### src/rtl/jk_counter_pkg.sv
// -----------------------------------------------------------------------------
// jk_counter_pkg
//   Shared definitions for the JK-cell based synchronous counter.
//   - JK_* : two-bit {j,k} excitation codes understood by jk_cell.
//   - jk_excite(q, d) : toggle-form excitation that moves a cell from its
//     present state q to the wanted next state d.
//
//   The excitation is always either hold (00) or toggle (11). The clear and set
//   codes exist so that the cell's full truth table can be named, but the
//   counter never drives them.
// -----------------------------------------------------------------------------
package jk_counter_pkg;

   localparam logic [1:0] JK_HOLD = 2'b00;
   localparam logic [1:0] JK_CLR  = 2'b01;
   localparam logic [1:0] JK_SET  = 2'b10;
   localparam logic [1:0] JK_TOG  = 2'b11;

   // Toggle form: flip the cell when present and next state differ,
   // otherwise leave it alone. The result is {j, k}.
   function automatic logic [1:0] jk_excite(input logic q, input logic d);
      logic [1:0] jk;
      jk = (q ^ d) ? JK_TOG : JK_HOLD;
      return jk;
   endfunction

endpackage

### src/rtl/jk_cell.sv
// -----------------------------------------------------------------------------
// jk_cell
//   One-bit JK storage cell with synchronous active-high reset.
//
//   Ports
//     clock  in  1  rising-edge clock
//     reset  in  1  synchronous, active-high; forces q to 0
//     j      in  1  J excitation
//     k      in  1  K excitation
//     q      out 1  stored bit
//
//   Cell rule on each rising edge (when not in reset):
//     JK=00 hold, 01 clear, 10 set, 11 toggle.
// -----------------------------------------------------------------------------
module jk_cell
   import jk_counter_pkg::*;
(
   input  logic clock,
   input  logic reset,
   input  logic j,
   input  logic k,
   output logic q
);

   always_ff @(posedge clock) begin
      if (reset) begin
         q <= 1'b0;
      end else begin
         case ({j, k})
            JK_HOLD: q <= q;
            JK_CLR:  q <= 1'b0;
            JK_SET:  q <= 1'b1;
            default: q <= ~q;
         endcase
      end
   end

endmodule

### src/rtl/jk_sync_counter.sv
// -----------------------------------------------------------------------------
// jk_sync_counter
//   Synchronous modulo-MODULUS up/down counter whose state lives in a bank of
//   JK cells. Each cycle the next count D is computed, turned into per-bit
//   toggle-form J/K excitation, and the cells are clocked. The J/K vectors are
//   exported so this block can drive a downstream JK flip-flop stage, and tc
//   allows several counters to be cascaded as a divider chain.
//
//   Parameters
//     WIDTH    bits of count state (MODULUS must be <= 2**WIDTH)
//     MODULUS  sequence length, counts 0..MODULUS-1 (must be >= 2)
//
//   Ports
//     clock     in   1      rising-edge clock
//     reset     in   1      synchronous, active-high; count -> 0
//     enable    in   1      advance one step this cycle
//     up_dn     in   1      1 = count up, 0 = count down
//     load      in   1      load load_val this cycle (beats enable)
//     load_val  in   WIDTH  value to load, saturated to MODULUS-1
//     count     out  WIDTH  current count (cell Q outputs)
//     j_vec     out  WIDTH  per-bit J excitation driving the cells
//     k_vec     out  WIDTH  per-bit K excitation driving the cells
//     tc        out  1      terminal count, high in the cycle whose edge wraps
//
//   Priority at each edge: reset > load > enable > hold.
// -----------------------------------------------------------------------------
module jk_sync_counter
   import jk_counter_pkg::*;
#(
   parameter int WIDTH   = 4,
   parameter int MODULUS = 10
) (
   input  logic             clock,
   input  logic             reset,
   input  logic             enable,
   input  logic             up_dn,
   input  logic             load,
   input  logic [WIDTH-1:0] load_val,
   output logic [WIDTH-1:0] count,
   output logic [WIDTH-1:0] j_vec,
   output logic [WIDTH-1:0] k_vec,
   output logic             tc
);

   // Parameter sanity: a modulus below 2 is not a counter, and one above
   // 2**WIDTH cannot be represented in the cells.
   generate
      if (MODULUS < 2 || MODULUS > (1 << WIDTH)) begin : g_bad_modulus
         $error("jk_sync_counter: MODULUS=%0d invalid for WIDTH=%0d",
                MODULUS, WIDTH);
      end
   endgenerate

   // Arithmetic is carried one bit wider than the count so that count+1 at
   // the top of a full-range (MODULUS == 2**WIDTH) counter cannot alias to 0
   // before the wrap comparison, and the load saturation compare is unsigned.
   localparam logic [WIDTH:0] MAX_EXT = (WIDTH+1)'(MODULUS - 1);

   logic [WIDTH:0]   cnt_ext;
   logic [WIDTH:0]   load_ext;
   logic [WIDTH:0]   inc_ext;
   logic [WIDTH:0]   dec_ext;
   logic [WIDTH:0]   d_ext;
   logic [WIDTH-1:0] next_count;
   logic [1:0]       jk;
   logic             at_top;
   logic             at_bottom;

   // Next-count selection.
   always_comb begin
      cnt_ext  = {1'b0, count};
      load_ext = {1'b0, load_val};
      inc_ext  = cnt_ext + 1'b1;
      dec_ext  = cnt_ext - 1'b1;
      at_top    = (cnt_ext == MAX_EXT);
      at_bottom = (cnt_ext == '0);
      d_ext     = cnt_ext;

      if (load) begin
         d_ext = (load_ext > MAX_EXT) ? MAX_EXT : load_ext;
      end else if (enable) begin
         if (up_dn) begin
            d_ext = at_top ? '0 : inc_ext;
         end else begin
            d_ext = at_bottom ? MAX_EXT : dec_ext;
         end
      end

      next_count = d_ext[WIDTH-1:0];
   end

   // Per-bit toggle-form excitation. Reset is deliberately not folded in:
   // the cells clear themselves on reset, so j/k keep showing the D the
   // inputs would otherwise produce.
   always_comb begin
      j_vec = '0;
      k_vec = '0;
      jk    = JK_HOLD;
      for (int i = 0; i < WIDTH; i++) begin
         jk       = jk_excite(count[i], next_count[i]);
         j_vec[i] = jk[1];
         k_vec[i] = jk[0];
      end
   end

   // Carry-out for cascading: asserted only when this edge will wrap.
   always_comb begin
      tc = enable & ~load & ((up_dn & at_top) | (~up_dn & at_bottom));
   end

   // Storage: one JK cell per count bit.
   generate
      for (genvar g = 0; g < WIDTH; g++) begin : g_cell
         jk_cell u_cell (
            .clock (clock),
            .reset (reset),
            .j     (j_vec[g]),
            .k     (k_vec[g]),
            .q     (count[g])
         );
      end
   endgenerate

endmodule

### config.mk
export PLATFORM = ihp-sg13g2
export DESIGN_NAME = jk_sync_counter
export DESIGN_NICKNAME = d
export VERILOG_FILES = /design/src/rtl/jk_counter_pkg.sv /design/src/rtl/jk_cell.sv /design/src/rtl/jk_sync_counter.sv
export SDC_FILE = /design/constraint.sdc
export NUM_CORES = 1
export LEC_CHECK = 0
export ABC_AREA = 1
export BUFFER_PORTS_ARGS = -buffer_cell sg13g2_buf_2
export CORE_AREA = 20 20 83 86
export DETAILED_ROUTE_END_ITERATION = 10
export DIE_AREA = 0 0 103 106
export PLACE_DENSITY = 0.54
export SETUP_SLACK_MARGIN = 0.2
export SYNTH_ARGS = -nofsm -noshare
export SYNTH_HDL_FRONTEND = slang
export SYNTH_SLANG_ARGS = --single-unit
export TNS_END_PERCENT = 30
### constraint.sdc
create_clock -name clock -period 1.5 [get_ports clock]
set_clock_uncertainty 0.2 [all_clocks]
set_input_delay 0.225 -clock clock [delete_from_list [all_inputs] [get_ports clock]]
set_output_delay 0.225 -clock clock [all_outputs]
set_load 0.05 [all_outputs]
# Word level (Yosys, flattened, before mapping)

Cells that the tools add are included.

Flip-flop bits (word level): 4
Input bits: 9
Word-level logic and storage cells: 50

$add $sub $neg: 2
Bitwise logic cells: 15
Mux-type cells: 14
Eq/ne operators: 9
Order comparisons: 1
Reductions and logical operators: 5

Operator list:

| cell                | number |
|---|---|
| $mux 4              | 6 |
| $pmux 1 s3          | 4 |
| $eq 2x1->1 const B  | 4 |
| $eq 2x2->1 const B  | 4 |
| $logic_not 2->1     | 4 |
| $mux 2              | 4 |
| $not 1->1           | 6 |
| $add 4x1->4 const B | 1 |
| $and 1x1->1         | 4 |
| $eq 4x4->1 const B  | 1 |
| $gt 4x4->1 const B  | 1 |
| $logic_not 4->1     | 1 |
| $sub 4x1->4 const B | 1 |
| $xor 1x1->1         | 4 |
| $or 1x1->1          | 1 |

# Longest topological paths before layout

Gate-level depths: netlist of run 1.

Word-level depth: 9
Mapped depth: 12

# Hierarchy

From an unflattened synthesis of run 1, not the netlist that was laid out.

Cells, all modules: 93
Area, all modules: 956.2 um2

Modules (own cells, without submodules):

| module          | instances | cells an instance | seq. area each (um2) | area each (um2) |
|---|---|---|---|---|
| jk_sync_counter | 1         | 65                | 0.0                  | 557.0 |
| jk_cell         | 4         | 7                 | 49.0                 | 99.8 |

# Worst setup path before layout of run 1

Ideal clock, no wire load.

Kind: reg-to-output
Start: register g_cell[0].u_cell.q
End: output j_vec[1]
Arrival: 0.954 ns
Cell stages (with the launch flop): 12
Path buffers: 1
Slack: 0.121 ns
Cells stage by stage: dfrbpq_1 nand2_1 inv_1 nand2_1 nand2_1 a21oi_1 nand2_2 nand2_2 nand2_2 nand3_1 nand2_1 buf_1

Word-level cells in the longest chain between the ends: 7

RTL lines:

| element                             | RTL line                                     | RTL |
|---|---|---|
| start: declaration                  | jk_cell.sv:22                                | `output logic q` |
| start signal: assignment            | jk_cell.sv:30                                | `JK_HOLD: q <= q;` |
| start signal: assignment            | jk_cell.sv:33                                | `default: q <= ~q;` |
| $sub 4x1->4 (tied with other cells) | jk_sync_counter.sv:74                        | `dec_ext = cnt_ext - 1'b1;` |
| $mux 4, on equally long branches    | jk_sync_counter.sv:85, jk_sync_counter.sv:83 |  |
| $mux 4 (*)                          | jk_sync_counter.sv:82                        | `if (up_dn) begin` |
| $mux 4 (*)                          | jk_sync_counter.sv:81                        | `end else if (enable) begin` |
| $mux 4 (*)                          | jk_sync_counter.sv:79                        | `if (load) begin` |
| $xor 1x1->1 (*)                     | jk_counter_pkg.sv:23                         | `jk = (q ^ d) ? JK_TOG : JK_HOLD;` |
| $mux 2 (*)                          | jk_counter_pkg.sv:23                         |  |
| end: declaration                    | jk_sync_counter.sv:40                        | `output logic [WIDTH-1:0] j_vec,` |

Every way passes the cells marked *; elsewhere a longest branch is shown, timed or not.

# Final worst setup path of run 1

Start: register g_cell[0].u_cell.q
End: output tc

Word-level cells in the longest chain between the ends: 4

RTL lines:

| element                                       | RTL line                                     | RTL |
|---|---|---|
| $eq 4x4->1 or $logic_not 4->1 (tied branches) | jk_sync_counter.sv:75, jk_sync_counter.sv:76 |  |
| $and 1x1->1                                   | jk_sync_counter.sv:108                       | `tc = enable & ~load & ((up_dn & at_top) \| (~up_dn & at_bottom));` |
| $or 1x1->1 (*)                                | jk_sync_counter.sv:108                       |  |
| $and 1x1->1 (*)                               | jk_sync_counter.sv:108                       |  |
| end: declaration                              | jk_sync_counter.sv:42                        | `output logic tc` |

Marks and branches as above.

==> impl_metrics.py, run 1 <==
metrics = {
    "run_status": {
        "status": "finished with violations",
        "violations": "setup timing",
    },
    "route": {
        "drc": 0,
        "routed_wl_mm": 2.23,
        "dr.pass1.iters": 4,
        "drtIter0Drc": 32,
        "ant_nets": 0,
        "via_count": 573,
        "wl_per_cell_um": 19.7,
        "viasPerCell": 5.07,
    },
    "sta": {
        "fin_crit_ps": 1560,
        "period_share_pct": 104,
        "rsz0062_at_grt": "true",
        "max_freq_mhz": 642,
        "drv_fanout": 0,
        "drv_slew": 0,
        "setup_ws_ps": -57.2,
        "hold_ws_ps": 34.4,
        "finalSetupViolations": 4,
        "tightestPinTransition_ps": 153,
        "fin_setup_tns_ps": -125,
        "finalHoldViolCount": 0,
        "slew_headroom_pct": 93.9,
    },
    "global_routing": {
        "grt.total_usage_pct": 2.93,
        "antenna_found_initial": 0,
        "grt_pass1_wl_mm": 3.47,
        "gr-total-overflow": 0,
        "grt_pass1_vias": 566,
        "grt_start_max_net_pins": 8,
    },
    "cts": {
        "cts.path.max_buffers": 2,
        "cts_made_buffers": 3,
        "clock-sinks": 4,
        "cts_max_level": 1,
        "clk_latency_ps": 140,
        "cts_tree": "built",
        "clk_pin_slew_ps": 30,
        "clockRootBuffer": "buf_2",
    },
    "placed_design": {
        "dpl_cell_area_mm2": 0.00103,
        "dp.cells": 98,
        "port_buffers": 21,
        "dp_hpwl_mm": 1.71,
        "gp_congestion": 0.513,
    },
    "power": {
        "powerDensity_mw_per_mm2": 399,
        "vdd_drop_max_mv": 2.08,
        "total_leakage_power_nw": 162,
        "total_power_w": 0.000495,
    },
    "setup_path": {
        "path_depth": 9,
        "reg2regPathDepth": 9,
        "cp_num_buf_inv": 6,
        "crit_chain": "nor3_2 -> nand2_2 -> buf_1 -> buf_1 -> buf_1 -> buf_1 -> buf_1 -> a21oi_1 -> buf_8",
        "slowest_delay_ps": 210,
        "path_max_fanout": 5,
        "start_kind": "flop",
        "crit_slowest_cell": "dfrbpq_2",
        "critPathRequiredTime_ps": 1070,
        "worst_path_most_repeated_cell": "buf_1",
        "arrival_ps": 1130,
        "crit_family": "buffers and inverters",
        "crit_type": "flop to output port",
        "rrSetupSlack_ps": 360,
        "end_kind": "output port",
    },
    "floorplan": {
        "row_count": 16,
        "core_mm2": 0.00377,
        "die_h_um": 106,
        "pin_count": 22,
        "initial_utilization_pct": 23.9,
        "taps": 0,
        "die_w_um": 103,
        "die_area_mm2": 0.0109,
    },
    "synth": {
        "netlist_area_um2": 902,
        "yosys_warnings": 1,
        "netlist_instances": 86,
        "avgSynthCellArea_um2": 10.5,
        "yosysSeqAreaShare_pct": 21.7,
        "synth-seq-cells": 4,
        "ys_types": 18,
    },
    "layout": {
        "area_growth_pct": 37.4,
        "final_area_mm2": 0.00124,
        "final_common_cell": "buf_2",
        "largest_register": "g_cell.u_cell.q",
        "drive_gt1_share_pct": 44.2,
        "largest_reg_flops": 4,
        "largestRegisters": "g_cell.u_cell.q (4)",
        "layout_common_cells": "18 x buf_2, 13 x nand2_1, 12 x nand2_2",
        "n_antenna_cell": 0,
        "instances_no_fill": 113,
        "nets": 124,
    },
    "hold_path": {
        "holdPathStages": 2,
        "hold_path.class": "input port to flop",
    },
    "run": {
        "maxCapViolCount": 0,
    },
}
==> power breakdown <==
part | internal, W | total [W] | switching, W
clock network | 0.0000389 | 0.0000649 | 0.0000258
logic | 0.000103 | 0.000260 | 0.000157
registers | 0.000160 | 0.000170 | 0.00000999
==> Yosys cell counts <==
| library cell | count | area [µm²] |
|---|---|---|
| nand2_1 | 15 | 109 |
| buf_1 | 12 | 87.1 |
| a21oi_1 | 10 | 90.7 |
| nand2_2 | 10 | 109 |
| inv_1 | 7 | 38.1 |
| nor2_1 | 7 | 50.8 |
| nand3_1 | 6 | 54.4 |
| dfrbpq_1 | 4 | 196 |
| inv_2 | 2 | 14.5 |
| nand2b_1 | 2 | 18.1 |
| nand2b_2 | 2 | 29.0 |
| o21ai_1 | 2 | 18.1 |
| xnor2_1 | 2 | 29.0 |
| nand3b_1 | 1 | 12.7 |
| nand4_1 | 1 | 10.9 |
| nor2_2 | 1 | 10.9 |
| nor3_2 | 1 | 16.3 |
| tiehi | 1 | 7.26 |
==> final cells by class <==
| type | count | area [µm²] |
|---|---|---|
| Inverter | 9 | 54.4 |
| Tie cell | 4 | 29.0 |
| Timing Repair Buffer | 33 | 352 |
| Multi-Input combinational cell | 60 | 575 |
| Clock buffer | 3 | 27.2 |
| Fill cell | 282 | 2530 |
| Sequential cell | 4 | 201 |
==> metal layers <==
layer   GRT usage (%)  vias up  routed length (µm)
Metal5              0        -                   0
Metal4          0.138        0                  84
Metal3           4.21       16                 970
Metal2           7.95      242                1170
Metal1              -      315                   -
==> repair_timing <==
item,4_1_cts,5_1_grt
setup buffers,10,2
hold endpoints to repair,0,0
gates resized for setup,10,7
setup endpoints to repair,7,9
hold buffers,0,0
cloned,0,0
==> through the flow <==
step,setup slack (ps),util [%]
final,-57.2,32.8
after global routing,-143,32.8
after CTS,-25.3,31.5
after detailed placement,98.3,27.3
after global placement,112,27.3
after floorplan,221,-
==> final timing paths <==
kind | startpoint | to
max | g_cell[0].u_cell.q | tc
min | reset | g_cell[1].u_cell.q
max reg2reg | g_cell[1].u_cell.q | g_cell[1].u_cell.q
min reg2reg | g_cell[0].u_cell.q | g_cell[0].u_cell.q
==> cell families after synthesis <==
| logic type | after synthesis | share of synthesized area (%) |
|---|---|---|
| other | 1 | 0.805 |
| buffers and inverters | 21 | 15.5 |
| and+or+nand+nor | 46 | 46.7 |
| AOI/OAI and AO/OA | 12 | 12.1 |
| DFF | 4 | 21.7 |
| xor gates and xnor gates | 2 | 3.22 |
No activity file was read; power rests on OpenSTA's default activity.
==> run 2, diff against run 1 <==
CAP_MARGIN = 0   (was not set)
RECOVER_POWER = 25   (was not set)
==> impl_metrics.py, run 2 (synthesis gave the netlist of run 1 again) <==
metrics = {
    "sta": {
        "finalHoldViolCount": 0,
        "rsz0062_at_grt": "true",
        "max_freq_mhz": 642,
        "slew_headroom_pct": 91.0,
        "tightestPinTransition_ps": 225,
        "finalSetupViolations": 4,
        "hold_ws_ps": 34.4,
        "period_share_pct": 104,
        "drv_fanout": 0,
        "setup_ws_ps": -57.1,
        "fin_crit_ps": 1560,
        "drv_slew": 0,
    },
    "route": {
        "wl_per_cell_um": 19.7,
        "viasPerCell": 5.07,
        "routed_wl_mm": 2.22,
        "drtIter0Drc": 32,
        "dr.pass1.iters": 4,
        "drc": 0,
        "via_count": 573,
        "metal2_length_mm": 1.17,
        "dr_wl_metal3_um": 968,
        "ant_nets": 0,
        "wl_metal4_um": 84,
    },
    "global_routing": {
        "grt_pass1_wl_mm": 3.47,
        "grt_pass1_vias": 566,
        "antenna_found_initial": 0,
        "use_metal4_pct": 0.138,
        "grt.total_usage_pct": 2.93,
        "grt_use_metal2_pct": 7.95,
        "busiest_layer": "Metal2",
        "use_metal3_pct": 4.21,
        "gr-total-overflow": 0,
        "grt_start_max_net_pins": 8,
    },
    "layout": {
        "final_common_cell": "buf_2",
        "largest_reg_flops": 4,
        "n_antenna_cell": 0,
        "nets": 124,
        "area_growth_pct": 37.0,
        "drive_gt1_share_pct": 42.5,
        "largestRegisters": "g_cell.u_cell.q (4)",
        "instances_no_fill": 113,
        "layout_common_cells": "16 x buf_2, 13 x nand2_1, 12 x nand2_2, 12 x buf_1, 9 x a21oi_1",
        "largest_register": "g_cell.u_cell.q",
    },
    "placed_design": {
        "dp.cells": 98,
        "pre_cts_slack_ps": 98.3,
        "dp_hpwl_mm": 1.71,
        "gp_congestion": 0.513,
        "port_buffers": 21,
    },
    "setup_path": {
        "worst_path_most_repeated_cell": "buf_1",
        "end_kind": "output port",
        "crit_chain": "nor3_2 -> nand2_2 -> buf_1 -> buf_1 -> buf_1 -> buf_1 -> buf_1 -> a21oi_1 -> buf_8",
        "crit_slowest_cell": "dfrbpq_2",
        "crit_type": "flop to output port",
        "path_max_fanout": 5,
        "slowest_delay_ps": 210,
        "critPathRequiredTime_ps": 1070,
        "arrival_ps": 1130,
        "start_kind": "flop",
    },
    "floorplan": {
        "die_w_um": 103,
        "initial_utilization_pct": 23.9,
        "core_mm2": 0.00377,
        "taps": 0,
        "die_area_mm2": 0.0109,
        "row_count": 16,
        "pin_count": 22,
        "die_h_um": 106,
    },
    "cts": {
        "cts_tree": "built",
        "clock-sinks": 4,
        "cts.path.max_buffers": 2,
        "cts_made_buffers": 3,
        "clk_latency_ps": 140,
        "clockRootBuffer": "buf_2",
        "clk_pin_slew_ps": 30,
        "hold_buffers": 0,
        "cts_max_level": 1,
    },
    "power": {
        "vdd_drop_max_mv": 2.08,
        "total_power_w": 0.000494,
        "powerDensity_mw_per_mm2": 400,
        "total_leakage_power_nw": 162,
    },
    "run_status": {
        "status": "finished with violations",
        "violations": "setup timing",
    },
    "hold_path": {
        "hold_path.class": "input port to flop",
    },
    "run": {
        "maxCapViolCount": 0,
    },
}
==> run 2: routing by layer <==
metal,share of wire (%),vias to the layer above
Metal3,44,16
Metal5,0,-
Metal4,3.8,0
Metal2,53,242
Metal1,-,315
==> run 2: path summary, 6_finish.rpt <==
kind	start	endpoint	slack (ps)	cells past startpoint
worst max-delay path	g_cell[0].u_cell.q	tc	-60	9
worst min-delay path	reset	g_cell[1].u_cell.q	30	2
worst max register to register	g_cell[1].u_cell.q	g_cell[1].u_cell.q	360	9
worst min register to register	g_cell[0].u_cell.q	g_cell[0].u_cell.q	270	3
==> run 2: critical path, delay by kind of cell, from the launching register on <==
| family | cells | cell delay (ps) |
|---|---|---|
| buffers and inverters | 6 | 440 |
| AO/OA/AOI/OAI | 1 | 110 |
| AND/OR/NAND/NOR | 2 | 240 |
| flip-flops | 1 | 210 |
==> run 2: per-stage QoR <==
step | util [%] | TNS (ps) | area [µm²]
4_1_cts | 31.5 | -72.8 | 1190
5_1_grt | 32.7 | -825 | 1240
3_3_place_gp | 27.3 | 0 | 1030
2_1_floorplan | - | 0 | 949
6_report | 32.7 | -126 | 1240
3_5_place_dp | 27.3 | 0 | 1030
==> run 2: power by group <==
part           total (W)  switching [W]  internal (W)
Sequential      0.000170     0.00000996      0.000160
Combinational   0.000259       0.000157      0.000102
Clock          0.0000649      0.0000258     0.0000389
Total           0.000494       0.000193      0.000301
==> run 2: cell type report <==
| class | instances | area (µm²) |
|---|---|---|
| Clock buffer | 3 | 27.2 |
| Fill cell | 280 | 2540 |
| Inverter | 9 | 54.4 |
| Multi-Input combinational cell | 60 | 575 |
| Sequential cell | 4 | 201 |
| Tie cell | 4 | 29.0 |
| Timing Repair Buffer | 33 | 348 |
==> run 2: repair_timing <==
item,4_1_cts,5_1_grt
gates resized for setup,10,7
endpoints found under the setup margin,7,9
setup buffers,10,2
hold endpoints to repair,0,0
==> run 3, diff against run 2 <==
PLACE_DENSITY = 0.56   (was 0.54)
SYNTH_HIERARCHICAL = 1   (was not set)
==> impl_metrics.py, run 3 <==
metrics = {
    "layout": {
        "layout_common_cells": "19 x nand2_2, 15 x buf_2, 13 x nand2_1",
        "largest_register": "g_cell.u_cell/q",
        "largest_reg_flops": 4,
        "nets": 134,
        "largestRegisters": "g_cell.u_cell/q (4)",
        "area_growth_pct": 39.3,
        "fillCellCount": 284,
        "n_antenna_cell": 0,
        "drive_gt1_share_pct": 47.2,
        "final_common_cell": "nand2_2",
    },
    "sta": {
        "finalSetupViolations": 4,
        "slew_headroom_pct": 90.1,
        "fin_crit_ps": 1530,
        "rsz0062_at_grt": "true",
        "period_share_pct": 102,
        "max_freq_mhz": 654,
        "drv_fanout": 0,
        "drv_slew": 0,
        "hold_ws_ps": 105,
        "tightestPinTransition_ps": 248,
        "setup_ws_ps": -28.3,
        "finalHoldViolCount": 0,
        "fin_setup_tns_ps": -91.9,
    },
    "cts": {
        "cts_made_buffers": 3,
        "cts_max_level": 1,
        "hold_buffers": 0,
        "clock-sinks": 4,
        "clockRootBuffer": "buf_2",
        "clk_pin_slew_ps": 30,
        "cts.path.max_buffers": 2,
        "clk_latency_ps": 140,
        "cts_tree": "built",
    },
    "synth": {
        "yosysTopAreaCell": "dfrbpq_1",
        "netlist_instances": 93,
        "dominantRegCellSynth": "dfrbpq_1",
        "avgSynthCellArea_um2": 10.3,
        "ys_types": 18,
        "yosys_warnings": 7,
        "netlist_area_um2": 956,
        "synth_nets": 102,
        "synth_top_area_share_pct": 20.5,
        "synth_commonest_cells": "16 x nand2_1, 16 x nand2_2, 11 x nor2_1",
        "yosysSeqAreaShare_pct": 20.5,
        "synth.area.top_cells": "dfrbpq_1 20%, nand2_2 18%, nand2_1 12%, nor2_1 8.3%, nand3_1 7.6%",
        "synth-seq-cells": 4,
    },
    "global_routing": {
        "gr-total-overflow": 0,
        "grt_pass1_wl_mm": 3.61,
        "grt_start_max_net_pins": 9,
        "grt.total_usage_pct": 3.01,
        "grt_pass1_vias": 595,
        "antenna_found_initial": 0,
    },
    "hold_path": {
        "hold_start": "reset",
        "hold_path.class": "input port to flop",
    },
    "route": {
        "drtIter0Drc": 26,
        "wl_per_cell_um": 17.9,
        "dr.pass1.iters": 3,
        "drc": 0,
        "routed_wl_mm": 2.20,
        "via_count": 564,
        "viasPerCell": 4.59,
        "ant_nets": 0,
    },
    "setup_path": {
        "rrSetupSlack_ps": 120,
        "worstReg2RegEnd": "g_cell[2].u_cell/q",
        "cp-startpoint": "g_cell[0].u_cell/q",
        "crit_path_end": "j_vec[1]",
        "crit_type": "flop to output port",
        "critPathRequiredTime_ps": 1070,
        "reg2regPathDepth": 13,
        "rr_startpoint": "g_cell[0].u_cell/q",
        "start_kind": "flop",
        "end_kind": "output port",
        "path_max_fanout": 5,
        "arrival_ps": 1100,
    },
    "placed_design": {
        "port_buffers": 21,
        "pre_cts_slack_ps": 59.6,
        "gp_congestion": 0.556,
        "dp_hpwl_mm": 1.82,
    },
    "floorplan": {
        "pin_count": 22,
        "die_h_um": 106,
        "die_area_mm2": 0.0109,
        "row_count": 16,
        "die_w_um": 103,
        "core_mm2": 0.00377,
        "taps": 0,
        "initial_utilization_pct": 25.3,
    },
    "power": {
        "vdd_drop_max_mv": 7.32,
        "powerDensity_mw_per_mm2": 672,
        "total_power_w": 0.000895,
        "total_leakage_power_nw": 155,
    },
    "run_status": {
        "status": "finished with violations",
        "violations": "setup timing",
    },
    "run": {
        "maxCapViolCount": 0,
    },
}
==> run 3: final cells by class <==
class                   instances  area, µm²  area share (%)
tie cells                       4       29.0            2.18
repair buffers                 31        348            26.2
multi-input cells              69        642            48.2
clock buffers                   3       27.2            2.04
inverters                      12       81.6            6.13
flip-flops and latches          4        203            15.3
==> run 3: repair_timing <==
action,4_1_cts,5_1_grt
setup endpoints to repair,10,12
cloned,0,0
hold endpoints to repair,0,0
resized for setup,12,3
pin swaps,5,5
setup buffers,6,2
==> run 3: routing by layer <==
metal	global-route usage (%)	wire [µm]	vias up
Metal5	0	0	-
Metal4	0	0	0
Metal3	4.41	895	0
Metal2	8.18	1310	226
Metal1	-	-	338
==> run 3: power by group <==
group          switching (W)  internal [W]  total (W)
Sequential         0.0000221      0.000189   0.000211
Combinational       0.000376      0.000242   0.000618
Clock              0.0000262     0.0000390  0.0000653
Total               0.000424      0.000471   0.000895
==> run 3: per-stage QoR <==
| step | std cells | util, % | area (µm²) |
|---|---|---|---|
| floorplan | 93 | - | 1020 |
| global placement | 112 | 30.5 | 1150 |
| detailed placement | 112 | 30.5 | 1150 |
| CTS | 121 | 34.4 | 1300 |
| global route | 123 | 35.3 | 1330 |
| finish | 123 | 35.3 | 1330 |
==> run 3: worst min-delay path by stage <==
stage / to / slack [ps] / cells past startpoint
5_1_grt: g_cell[3].u_cell/q / 110 / 4
3_3_place_gp: g_cell[2].u_cell/q / 150 / 2
3_5_place_dp: g_cell[0].u_cell/q / 150 / 2
2_1_floorplan: g_cell[0].u_cell/q / 130 / 3
6_report: g_cell[2].u_cell/q / 100 / 4
4_1_cts: g_cell[2].u_cell/q / 110 / 4
==> run 3: critical path, stage by stage (launching register included) <==
cell,delay [ps]
dfrbpq_2,200
nor2_2,100
buf_1,100
nor2b_1,40
nand2b_2,100
nand2_2,40
nand2_2,40
nand2_2,40
nand3_1,90
nand2_2,80
buf_4,140
==> run 3: logic make-up (layout without fill, tap and decap cells) <==
kind of cell	count (synthesis)	after routing	share of synthesized area, %
simple gates	58	58	53.9
xor+xnor	2	2	3.04
compound gates	9	9	8.54
buf+inv	16	46	11.0
other cells	4	4	3.04
flops	4	4	20.5
